[src/rtl/clock_pkg.sv]
`default_nettype none
// ============================================================================
//  Module   : clock_pkg
//  Purpose  : Shared types, BCD limits and increment helpers for the
//             alarm-clock set-mode controller.
//  Revision : 1.0  initial release
// ============================================================================
package clock_pkg;

  typedef enum logic [2:0] {
    ST_IDLE    = 3'd0,
    ST_EDIT_HH = 3'd1,
    ST_EDIT_MM = 3'd2,
    ST_EDIT_SS = 3'd3,
    ST_EDIT_PM = 3'd4,
    ST_COMMIT  = 3'd5
  } fsm_state_e;

  typedef enum logic [1:0] {
    FLD_HH = 2'd0,
    FLD_MM = 2'd1,
    FLD_SS = 2'd2,
    FLD_PM = 2'd3
  } field_e;

  localparam logic [7:0] HR_MIN = 8'h01;
  localparam logic [7:0] HR_MAX = 8'h12;
  localparam logic [7:0] MS_MAX = 8'h59;

  // 12-hour BCD step: 12 wraps to 01, low digit 9 carries.
  function automatic logic [7:0] bcd_inc_hh(input logic [7:0] v);
    if (v == HR_MAX)          return HR_MIN;
    else if (v[3:0] == 4'h9)  return {v[7:4] + 4'h1, 4'h0};
    else                      return v + 8'h01;
  endfunction

  // Minute/second BCD step: 59 wraps to 00, low digit 9 carries.
  function automatic logic [7:0] bcd_inc_ms(input logic [7:0] v);
    if (v == MS_MAX)          return 8'h00;
    else if (v[3:0] == 4'h9)  return {v[7:4] + 4'h1, 4'h0};
    else                      return v + 8'h01;
  endfunction

endpackage
`default_nettype wire

[src/rtl/btn_edge_repeat.sv]
`default_nettype none
// ============================================================================
//  Module   : btn_edge_repeat
//  Purpose  : Rising-edge detector with auto-repeat for a debounced button.
//             'rise' pulses on each press; 'step' adds repeat pulses while
//             the button stays held and 'enable' is high.
//  Revision : 1.0  initial release
// ============================================================================
module btn_edge_repeat #(
  parameter int REPEAT_DLY  = 50,
  parameter int REPEAT_RATE = 10
) (
  input  logic clk,
  input  logic reset,
  input  logic btn,
  input  logic enable,
  output logic rise,
  output logic step
);

  localparam int MAXC = (REPEAT_DLY > REPEAT_RATE) ? REPEAT_DLY : REPEAT_RATE;
  localparam int CW   = $clog2(MAXC + 1);

  logic          btn_q;
  logic          in_rep;
  logic [CW-1:0] cnt;
  logic          fire;

  // cnt is nonzero only after a real press, so a level held through reset
  // can never arm the repeat logic.
  assign rise = btn & ~btn_q;
  assign fire = btn & btn_q & (cnt != '0) &
                (in_rep ? (cnt == CW'(REPEAT_RATE)) : (cnt == CW'(REPEAT_DLY)));
  assign step = rise | (fire & enable);

  // Track previous level and count held cycles (delay phase, then rate phase).
  always_ff @(posedge clk) begin
    btn_q <= btn;
    if (reset) begin
      cnt    <= '0;
      in_rep <= 1'b0;
    end else if (!btn) begin
      cnt    <= '0;
      in_rep <= 1'b0;
    end else if (rise) begin
      cnt    <= CW'(1);
      in_rep <= 1'b0;
    end else if (cnt != '0) begin
      if (fire) begin
        cnt    <= CW'(1);
        in_rep <= 1'b1;
      end else begin
        cnt    <= cnt + CW'(1);
      end
    end
  end

endmodule
`default_nettype wire

[src/rtl/clock_set_ctrl.sv]
`default_nettype none
// ============================================================================
//  Module   : clock_set_ctrl
//  Purpose  : Front-panel set-mode controller. Edits hh/mm/ss/pm in BCD,
//             seeds from live time or the alarm shadow, then drives the
//             load buses with a stretched load_time / load_alarm strobe.
//  Revision : 1.0  initial release
// ============================================================================
module clock_set_ctrl
  import clock_pkg::*;
#(
  parameter int LOAD_HOLD    = 16,
  parameter int REPEAT_DLY   = 50,
  parameter int REPEAT_RATE  = 10,
  parameter int IDLE_TIMEOUT = 10
) (
  input  logic       clk,
  input  logic       reset,
  input  logic       tick_1s,
  input  logic       btn_mode,
  input  logic       btn_inc,
  input  logic       btn_sel,
  input  logic [7:0] cur_hh,
  input  logic [7:0] cur_mm,
  input  logic [7:0] cur_ss,
  input  logic       cur_pm,
  output logic [7:0] hh_load,
  output logic [7:0] mm_load,
  output logic [7:0] ss_load,
  output logic       pm_load,
  output logic       load_time,
  output logic       load_alarm,
  output logic       editing,
  output logic [1:0] edit_field
);

  localparam int TW = $clog2(IDLE_TIMEOUT + 1);
  localparam int HW = $clog2(LOAD_HOLD + 1);

  fsm_state_e    state, state_n;
  logic          mode_q, mode_rise;
  logic          inc_rise, inc_step;
  logic          in_edit, timeout_hit, hold_done;
  logic          target;
  logic [7:0]    e_hh, e_mm, e_ss;
  logic          e_pm;
  logic [7:0]    sh_hh, sh_mm, sh_ss;
  logic          sh_pm;
  logic [TW-1:0] tcnt;
  logic [HW-1:0] hcnt;

  btn_edge_repeat #(
    .REPEAT_DLY  (REPEAT_DLY),
    .REPEAT_RATE (REPEAT_RATE)
  ) u_inc (
    .clk    (clk),
    .reset  (reset),
    .btn    (btn_inc),
    .enable (in_edit),
    .rise   (inc_rise),
    .step   (inc_step)
  );

  assign mode_rise   = btn_mode & ~mode_q;
  assign in_edit     = (state == ST_EDIT_HH) || (state == ST_EDIT_MM) ||
                       (state == ST_EDIT_SS) || (state == ST_EDIT_PM);
  // A button edge in the same cycle as the final tick keeps the edit alive.
  assign timeout_hit = in_edit & tick_1s & ~mode_rise & ~inc_rise &
                       (tcnt == TW'(IDLE_TIMEOUT - 1));
  assign hold_done   = (hcnt == HW'(LOAD_HOLD - 1));

  assign hh_load = e_hh;
  assign mm_load = e_mm;
  assign ss_load = e_ss;
  assign pm_load = e_pm;

  // State register.
  always_ff @(posedge clk) begin
    if (reset) state <= ST_IDLE;
    else       state <= state_n;
  end

  // Next-state decode and state-derived outputs.
  always_comb begin
    state_n    = state;
    editing    = in_edit;
    edit_field = FLD_HH;
    load_time  = 1'b0;
    load_alarm = 1'b0;
    case (state)
      ST_IDLE:    if (mode_rise) state_n = ST_EDIT_HH;
      ST_EDIT_HH: begin
        edit_field = FLD_HH;
        if (mode_rise)        state_n = ST_EDIT_MM;
        else if (timeout_hit) state_n = ST_IDLE;
      end
      ST_EDIT_MM: begin
        edit_field = FLD_MM;
        if (mode_rise)        state_n = ST_EDIT_SS;
        else if (timeout_hit) state_n = ST_IDLE;
      end
      ST_EDIT_SS: begin
        edit_field = FLD_SS;
        if (mode_rise)        state_n = ST_EDIT_PM;
        else if (timeout_hit) state_n = ST_IDLE;
      end
      ST_EDIT_PM: begin
        edit_field = FLD_PM;
        if (mode_rise)        state_n = ST_COMMIT;
        else if (timeout_hit) state_n = ST_IDLE;
      end
      ST_COMMIT: begin
        load_time  = ~target;
        load_alarm = target;
        if (hold_done) state_n = ST_IDLE;
      end
      default:    state_n = ST_IDLE;
    endcase
  end

  // Mode-button level history; sampled during reset so a held level is no edge.
  always_ff @(posedge clk) begin
    mode_q <= btn_mode;
  end

  // Edit registers, target latch and alarm shadow.
  always_ff @(posedge clk) begin
    if (reset) begin
      target <= 1'b0;
      e_hh   <= HR_MAX;
      e_mm   <= 8'h00;
      e_ss   <= 8'h00;
      e_pm   <= 1'b0;
      sh_hh  <= HR_MAX;
      sh_mm  <= 8'h00;
      sh_ss  <= 8'h00;
      sh_pm  <= 1'b0;
    end else begin
      if (state == ST_IDLE && mode_rise) begin
        target <= btn_sel;
        e_hh   <= btn_sel ? sh_hh : cur_hh;
        e_mm   <= btn_sel ? sh_mm : cur_mm;
        e_ss   <= btn_sel ? sh_ss : cur_ss;
        e_pm   <= btn_sel ? sh_pm : cur_pm;
      end else if (in_edit && inc_step && !mode_rise) begin
        case (state)
          ST_EDIT_HH: e_hh <= bcd_inc_hh(e_hh);
          ST_EDIT_MM: e_mm <= bcd_inc_ms(e_mm);
          ST_EDIT_SS: e_ss <= bcd_inc_ms(e_ss);
          ST_EDIT_PM: e_pm <= ~e_pm;
          default:    ;
        endcase
      end
      if (state == ST_COMMIT && hold_done && target) begin
        sh_hh <= e_hh;
        sh_mm <= e_mm;
        sh_ss <= e_ss;
        sh_pm <= e_pm;
      end
    end
  end

  // Inactivity timer (edit states only) and commit strobe-length counter.
  always_ff @(posedge clk) begin
    if (reset) begin
      tcnt <= '0;
      hcnt <= '0;
    end else begin
      if (!in_edit || mode_rise || inc_rise || timeout_hit) tcnt <= '0;
      else if (tick_1s)                                     tcnt <= tcnt + TW'(1);
      if (state == ST_COMMIT && !hold_done) hcnt <= hcnt + HW'(1);
      else                                  hcnt <= '0;
    end
  end

endmodule
`default_nettype wire

[config.mk]
export PLATFORM = asap7
export DESIGN_NAME = clock_set_ctrl
export DESIGN_NICKNAME = d
export VERILOG_FILES = /design/src/rtl/clock_pkg.sv /design/src/rtl/btn_edge_repeat.sv /design/src/rtl/clock_set_ctrl.sv
export SDC_FILE = /design/constraint.sdc
export NUM_CORES = 1
export LEC_CHECK = 0
export ABC_CLOCK_PERIOD_IN_PS = 1240
export BUFFER_PORTS_ARGS = -buffer_cell BUFx2_ASAP7_75t_R
export CAP_MARGIN = 10
export CORE_MARGIN = 1
export CORE_UTILIZATION = 35
export CORNER = WC
export CTS_CLUSTER_DIAMETER = 50
export CTS_CLUSTER_SIZE = 8
export DETAILED_ROUTE_END_ITERATION = 8
export GPL_TIMING_DRIVEN = 0
export HOLD_SLACK_MARGIN = 3.0
export SLEW_MARGIN = 20
export SYNTH_ARGS = -nofsm -noshare
export SYNTH_HDL_FRONTEND = slang
export SYNTH_SLANG_ARGS = --single-unit
[constraint.sdc]
# times in ps, capacitances in fF
create_clock -name clk -period 1240 [get_ports clk]
set_clock_uncertainty 20 [all_clocks]
set_input_delay 248 -clock clk [delete_from_list [all_inputs] [get_ports clk]]
set_output_delay 248 -clock clk [all_outputs]
set_load 2 [all_outputs]
==> results of run 1 <==
-- logic make-up (layout without fill, tap and decap cells) --
logic type,count (synthesis),after routing
AND/OR/NAND/NOR,199,199
AO/OA/AOI/OAI,148,148
buffers and inverters,116,191
flip-flops,72,72
XOR/XNOR,10,10
-- per-layer routing --
layer	vias up	routed length, um
M2	2908	668
M4	48	130
M1	2004	-
M5	0	39
M3	293	821
M6	0	0
M7	-	0
-- power by group through the flow --
| stage | Combinational (W) | Sequential [W] | Clock [W] |
|---|---|---|---|
| 4_1_cts | 0.0000232 | 0.0000575 | 0.0000501 |
| 3_5_place_dp | 0.0000231 | 0.0000598 | 0 |
| 5_1_grt | 0.0000242 | 0.0000576 | 0.0000516 |
| 6_report | 0.0000232 | 0.0000576 | 0.0000496 |
| 3_3_place_gp | 0.0000230 | 0.0000598 | 0 |
| 2_1_floorplan | 0.0000175 | 0.0000596 | 0 |
-- layout by cell type, fill, tap and decap left out, types with 18 or more instances in the layout --
cell type    n
AND3x1      28
NAND2x1     56
OA21x2      29
OR3x1       30
OA211x2     47
BUFx2      120
AND2x2      18
AO21x1      39
NOR2x1      23
DFFHQNx1    72
INVx1       49
-- state kept, by name, indices dropped and copies added (netlist names), 5 cells and up --
name and flops:
hcnt 5, ss_load 8, mm_load 8, sh_hh 8, sh_ss 8, u_inc.cnt 6
sh_mm 8, hh_load 8
-- worst min-delay path by stage --
stage                             startpoint                 end  slack [ps]
after global routing      hcnt[4]$_SDFF_PP0_  hcnt[4]$_SDFF_PP0_          73
after detailed placement  hcnt[4]$_SDFF_PP0_  hcnt[4]$_SDFF_PP0_          70
after floorplan           hcnt[4]$_SDFF_PP0_  hcnt[4]$_SDFF_PP0_          65
after CTS                 hcnt[4]$_SDFF_PP0_  hcnt[4]$_SDFF_PP0_          70
final                     hcnt[4]$_SDFF_PP0_  hcnt[4]$_SDFF_PP0_          69
after global placement    hcnt[4]$_SDFF_PP0_  hcnt[4]$_SDFF_PP0_          68
-- per-stage QoR --
step / utilization, % / total power, W / hold WS [ps] / instance area, um^2
6_report: 41.4 / 0.000130 / 69.1 / 73.9
3_5_place_dp: 40.0 / 0.0000829 / 70.1 / 71.5
4_1_cts: 41.4 / 0.000131 / 70.4 / 73.9
3_3_place_gp: 40.0 / 0.0000828 / 67.9 / 71.5
2_1_floorplan: - / 0.0000771 / 65.3 / 64.3
5_1_grt: 41.4 / 0.000133 / 72.5 / 73.9
-- layout make-up --
type                            count  area [um^2]  share of cell area (%)
Inverter                           50         2.22                    3.00
Tap cell                           98         2.86                    3.87
Clock buffer                       13         2.11                    2.86
Buffer                             66         4.97                    6.73
Timing Repair Buffer               59         4.30                    5.82
Multi-Input combinational cell    357         36.1                    48.9
Sequential cell                    72         21.0                    28.4
Clock inverter                      3        0.292                   0.395
-- worst min-delay path, cell delays in order, from the launching register on --
cell,delay (ps)
DFFHQNx1,76
INVx1,15
AND3x1,23
==> run metrics, run 1 <==
P_sw=0.0000350 W; power per cell area=1770 mW/mm^2; grt M3 use=17.3%; cell family with most CP delay=buffers and inverters; placed cell count=702; top-count cell post-synth=DFFHQNx1; DR DRC count=0; CTS buffer count=9; CP Class=reg -> out; synth unique cells=39; VDD IR max=0.000790 V; post-synth top area share=32.6%; CP Data Required Time=972 ps; R2R Path Start=state[0]$_SDFFE_PP0P_; worst min path class=reg -> reg; Initial Util=36.0%; leakage=989 nW; Worst-Margin Slew=123 ps; setup slack after layout=547 ps; die width=15.6 um; simple-gate share of the synthesized area=28.5%; Resize count post-CTS=0; worst-path fanout max=10; Int Pwr=0.0000944 W; clock power share=38.1%; Worst path most repeated cell=BUFx2; H-Tree Depth=3; WL per Instance=2.31 um; adder-cell share of the synthesized area=0%; core area=179 um^2; Setup WS pre-CTS=541 ps; top_reg_cell synth=DFFHQNx1; Post-CTS Setup Inserts=0; # IOs=61; WP buf/inv=4; Post-Layout Cell Count=718; Root Buffer=BUFx4; setup violators final=0; Post-CTS Hold Buffers=0; ant diodes=0; Hold Violations, Final=0; Slew Viols, Final=0; hold depth=2; Reg2Reg Setup Slack=700 ps; GRT Overall Usage=8.35%; Layout Area Growth over Synthesis=14.9%; Die Y-Extent=15.6 um; first-pass GRT wire length=2540 um; f_max=1440 MHz; sequential area share after synthesis=32.6%; Post-synth top cells=DFFHQNx1 (72), BUFx2 (61), NAND2x1 (56); full die area=242 um^2; Mapped Area=64.3 um^2; Compound-Gate Fraction of Synth Area=25.2%; total wire length=1660 um; Startpoint Class=register; via count=5253; max cap viols=0; Syn Inst Count=545; CP max stage delay=89 ps; largest family of logic cells by synthesized area=simple AND/OR/NAND/NOR gates; Critical Path, Cell by Cell=BUFx2 > NAND2x1 > OR3x1 > BUFx2 > INVx1 > BUFx2; Slowest cell on crit path=DFFHQNx1; clock latency on the worst-skew pair=97 ps; GRT Max-Usage Layer=M2; Final ANT Viol Nets=0; unrepaired setup endpoints after global routing=false; clock period minus worst slack=693 ps; clock tree from TritonCTS=built; num rows=49; Reg-to-Reg End=mm_load[5]$_SDFFE_PP0P_; vias in the first global route=4942; Post-DP HPWL=1210 um; critical path arrival=425 ps; CP Capture Point=load_alarm; Setup crit end kind=output pin; setup_tns=0 ps; Sink Count=72; Worst-path clk slew=38 ps; syn nets=576; M4 Use GR=2.75%; fill count=914; crit share post-route=55.9%; share of layout cells above drive strength 1=43.1%; IO Port Bufs=59; Placer Congestion=0.573; Ys Warns=1; grt total ovfl=0; nets=646; Iteration-0 DRC Markers=95; syn avg cell area=0.118 um^2; WP depth=6; largest cells by area after synthesis=DFFHQNx1 (33%), OA211x2 (8.5%), NAND2x1 (7.6%); status=complete, no violations; Comb power frac=17.8%; Max clock buf depth=2; beginning of the critical path=state[1]$_SDFFE_PP0P_; largest net degree at the start of global routing=14; Via density=7.32; Async SR Flop Fraction=0%; reg2reg path depth=6; max_slew headroom=61.4%; Reg power frac=44.1%; sw frac=26.9%; area leader, netlist=DFFHQNx1; XOR/XNOR Fraction of Synth Area=2.49%; M2 GRT Util=18.6%; drt pass-1 iters=3; Yosys reg bits=72
No activity file was read; power rests on OpenSTA's default activity.
==> inputs of run 2 (changes only) <==
--- a/config.mk
+++ b/config.mk
@@ -5,7 +5,7 @@
 export SDC_FILE = /design/constraint.sdc
 export NUM_CORES = 1
 export LEC_CHECK = 0
-export ABC_CLOCK_PERIOD_IN_PS = 1240
+export ABC_CLOCK_PERIOD_IN_PS = 583
 export BUFFER_PORTS_ARGS = -buffer_cell BUFx2_ASAP7_75t_R
 export CAP_MARGIN = 10
 export CORE_MARGIN = 1
==> constraint.sdc (replaced) <==
# times in ps, capacitances in fF
create_clock -name clk -period 583 [get_ports clk]
set_clock_uncertainty 20 [all_clocks]
set_input_delay 116.6 -clock clk [delete_from_list [all_inputs] [get_ports clk]]
set_output_delay 116.6 -clock clk [all_outputs]
set_load 2 [all_outputs]
==> run 2 against run 1 <==
Sequential power increased by 110%. Power is 110% higher. Non-clock buffer count up 2. First-iteration DRC count down 25%. Critical path depth unchanged. Clock power rose by 110%. Clock-buffer cell count is the same. Critical path type unchanged.
==> run metrics, run 2 (synthesis results as in run 1) <==
Sink Count=72 (unchanged); Via density=7.35 (+0.52%); Layout Area Growth over Synthesis=15.1%; Post-Layout Cell Count=720 (+0.28%); critical path arrival=417 ps (-9 ps); grt total ovfl=0 (unchanged); setup_tns=0 ps (unchanged); Max clock buf depth=2 (unchanged); clock period minus worst slack=553 ps; Final ANT Viol Nets=0 (unchanged); Worst Hold Launch=btn_mode; via count=5295 (+0.80%); Slew Viols, Final=0 (unchanged); largest net degree at the start of global routing=14 (unchanged); H-Tree Depth=3 (unchanged); placed cell count=702 (unchanged); R2R Path Start=state[0]$_SDFFE_PP0P_; total wire length=1660 um (about the same); wl on M2=664 um (-0.60%); max_slew headroom=62.2% (+0.77 points); M3 Wirelength=825 um (+0.49%); power per cell area=3730 mW/mm^2 (+110%); share of layout cells above drive strength 1=43.2% (+0.18 points); fin area=74.0 um^2 (+0.22%); clock tree from TritonCTS=built; WP buf/inv=4 (unchanged); final core occ=41.5% (+0.090 points); Post-CTS Setup Inserts=0 (unchanged); Hold Path Sink=mode_q$_DFF_P_; Die Y-Extent=15.6 um (unchanged); crit share post-route=94.9%; WL per Instance=2.31 um (-0.22%); full die area=242 um^2 (unchanged); Initial Util=36.0% (unchanged); f_max=1810 MHz; Slowest cell on crit path=DFFHQNx1; reg2reg path depth=6 (unchanged); Post-DP HPWL=1210 um (unchanged); commonest non-fill, non-tap cells in the layout=BUFx2 (121), DFFHQNx1 (72), NAND2x1 (56), INVx1 (49), OA211x2 (47); Critical Path, Cell by Cell=BUFx3 > NAND2x1 > OR3x1 > BUFx2 > INVx1 > BUFx2; Setup WS pre-CTS=15.2 ps (-526 ps); fill count=911 (-0.33%); cell family with most CP delay=buffers and inverters; Worst path most repeated cell=BUFx2; num rows=49 (unchanged); CP Data Required Time=446 ps (-526 ps); Setup crit end kind=output pin; unrepaired setup endpoints after global routing=false; setup slack after layout=29.6 ps (-517 ps); status=complete, no violations; DR DRC count=0 (unchanged); hold depth=2 (unchanged); IO Port Bufs=59 (unchanged); Reg2Reg Setup Slack=43 ps (-657 ps); Hold Violations, Final=0 (unchanged); VDD IR max=0.00167 V (+110%); Post-DP Area=71.5 um^2 (unchanged); Root Buffer=BUFx4; max cap viols=0 (unchanged); Iteration-0 DRC Markers=71 (-25%); CTS buffer count=9 (unchanged); commonest non-fill, non-tap cell in the layout=BUFx2; first-pass GRT wire length=2540 um (unchanged); Placer Congestion=0.573 (unchanged); Reg-to-Reg End=mm_load[5]$_SDFFE_PP0P_; leakage=991 nW (+0.25%); core area=179 um^2 (unchanged); CP Class=reg -> out; GRT Overall Usage=8.35% (unchanged); beginning of the critical path=state[1]$_SDFFE_PP0P_; worst-path fanout max=10 (unchanged); Startpoint Class=register; CP max stage delay=90 ps (about the same); nets=648 (+0.31%); drt pass-1 iters=4 (+1); # IOs=61 (unchanged); worst min path class=in -> reg; vias in the first global route=4942 (unchanged); Routed M4 length=129 um (-0.77%); clock latency on the worst-skew pair=97 ps (about the same); setup violators final=0 (unchanged); ant diodes=0 (unchanged); Worst-path clk slew=39 ps (about the same); die width=15.6 um (unchanged); Worst-Margin Slew=121 ps (-2.46 ps); Max Used Layer=M6
[run 2: changes by cell type in the layout (fill, tap and decap cells not counted), sizes merged]
cell / delta
BUF: +2
[run 2: routing by layer]
metal	global-route usage (%)	vias up
M1	-	2008
M2	18.6	2947
M3	17.3	290
M4	2.75	47
M5	1.83	3
M6	0	0
M7	0	-
[run 2: worst max path at each step]
stage	endpoint	slack (ps)	depth (start not counted)
2_1_floorplan	sh_hh[6]$_SDFFE_PP0P_	113	8
3_3_place_gp	mm_load[5]$_SDFFE_PP0P_	17	7
4_1_cts	load_alarm	18	6
6_report	load_alarm	30	6
3_5_place_dp	mm_load[5]$_SDFFE_PP0P_	15	7
5_1_grt	load_alarm	2	6
[run 2: repair_timing]
item | in CTS | in global routing
hold buffers | 1 | 1
gates resized for setup | 0 | 1
endpoints found under the hold margin | 1 | 1
setup endpoints to repair | 0 | 1
[run 2: metrics by stage]
step	hold WS, ps	total power [W]
floorplan	65.3	0.000163
finish	29.9	0.000276
global placement	67.9	0.000175
detailed placement	70.1	0.000175
CTS	5.30	0.000277
global route	23.4	0.000283
[run 2: area by class of cell]
type / instances / area (um^2) / share of cell area [%]
multi-input combinational: 357 / 36.1 / 48.8
sequential: 72 / 21.0 / 28.4
buffer: 66 / 4.99 / 6.73
timing repair buffer: 61 / 4.45 / 6.01
tap: 98 / 2.86 / 3.86
inverter: 50 / 2.22 / 2.99
clock buffer: 13 / 2.11 / 2.86
clock inverter: 3 / 0.292 / 0.394
[run 2: power breakdown]
part / internal, W / total [W] / switching [W]
combinational: 0.0000233 / 0.0000488 / 0.0000247
clock: 0.0000591 / 0.000105 / 0.0000460
sequential: 0.000119 / 0.000122 / 0.00000348
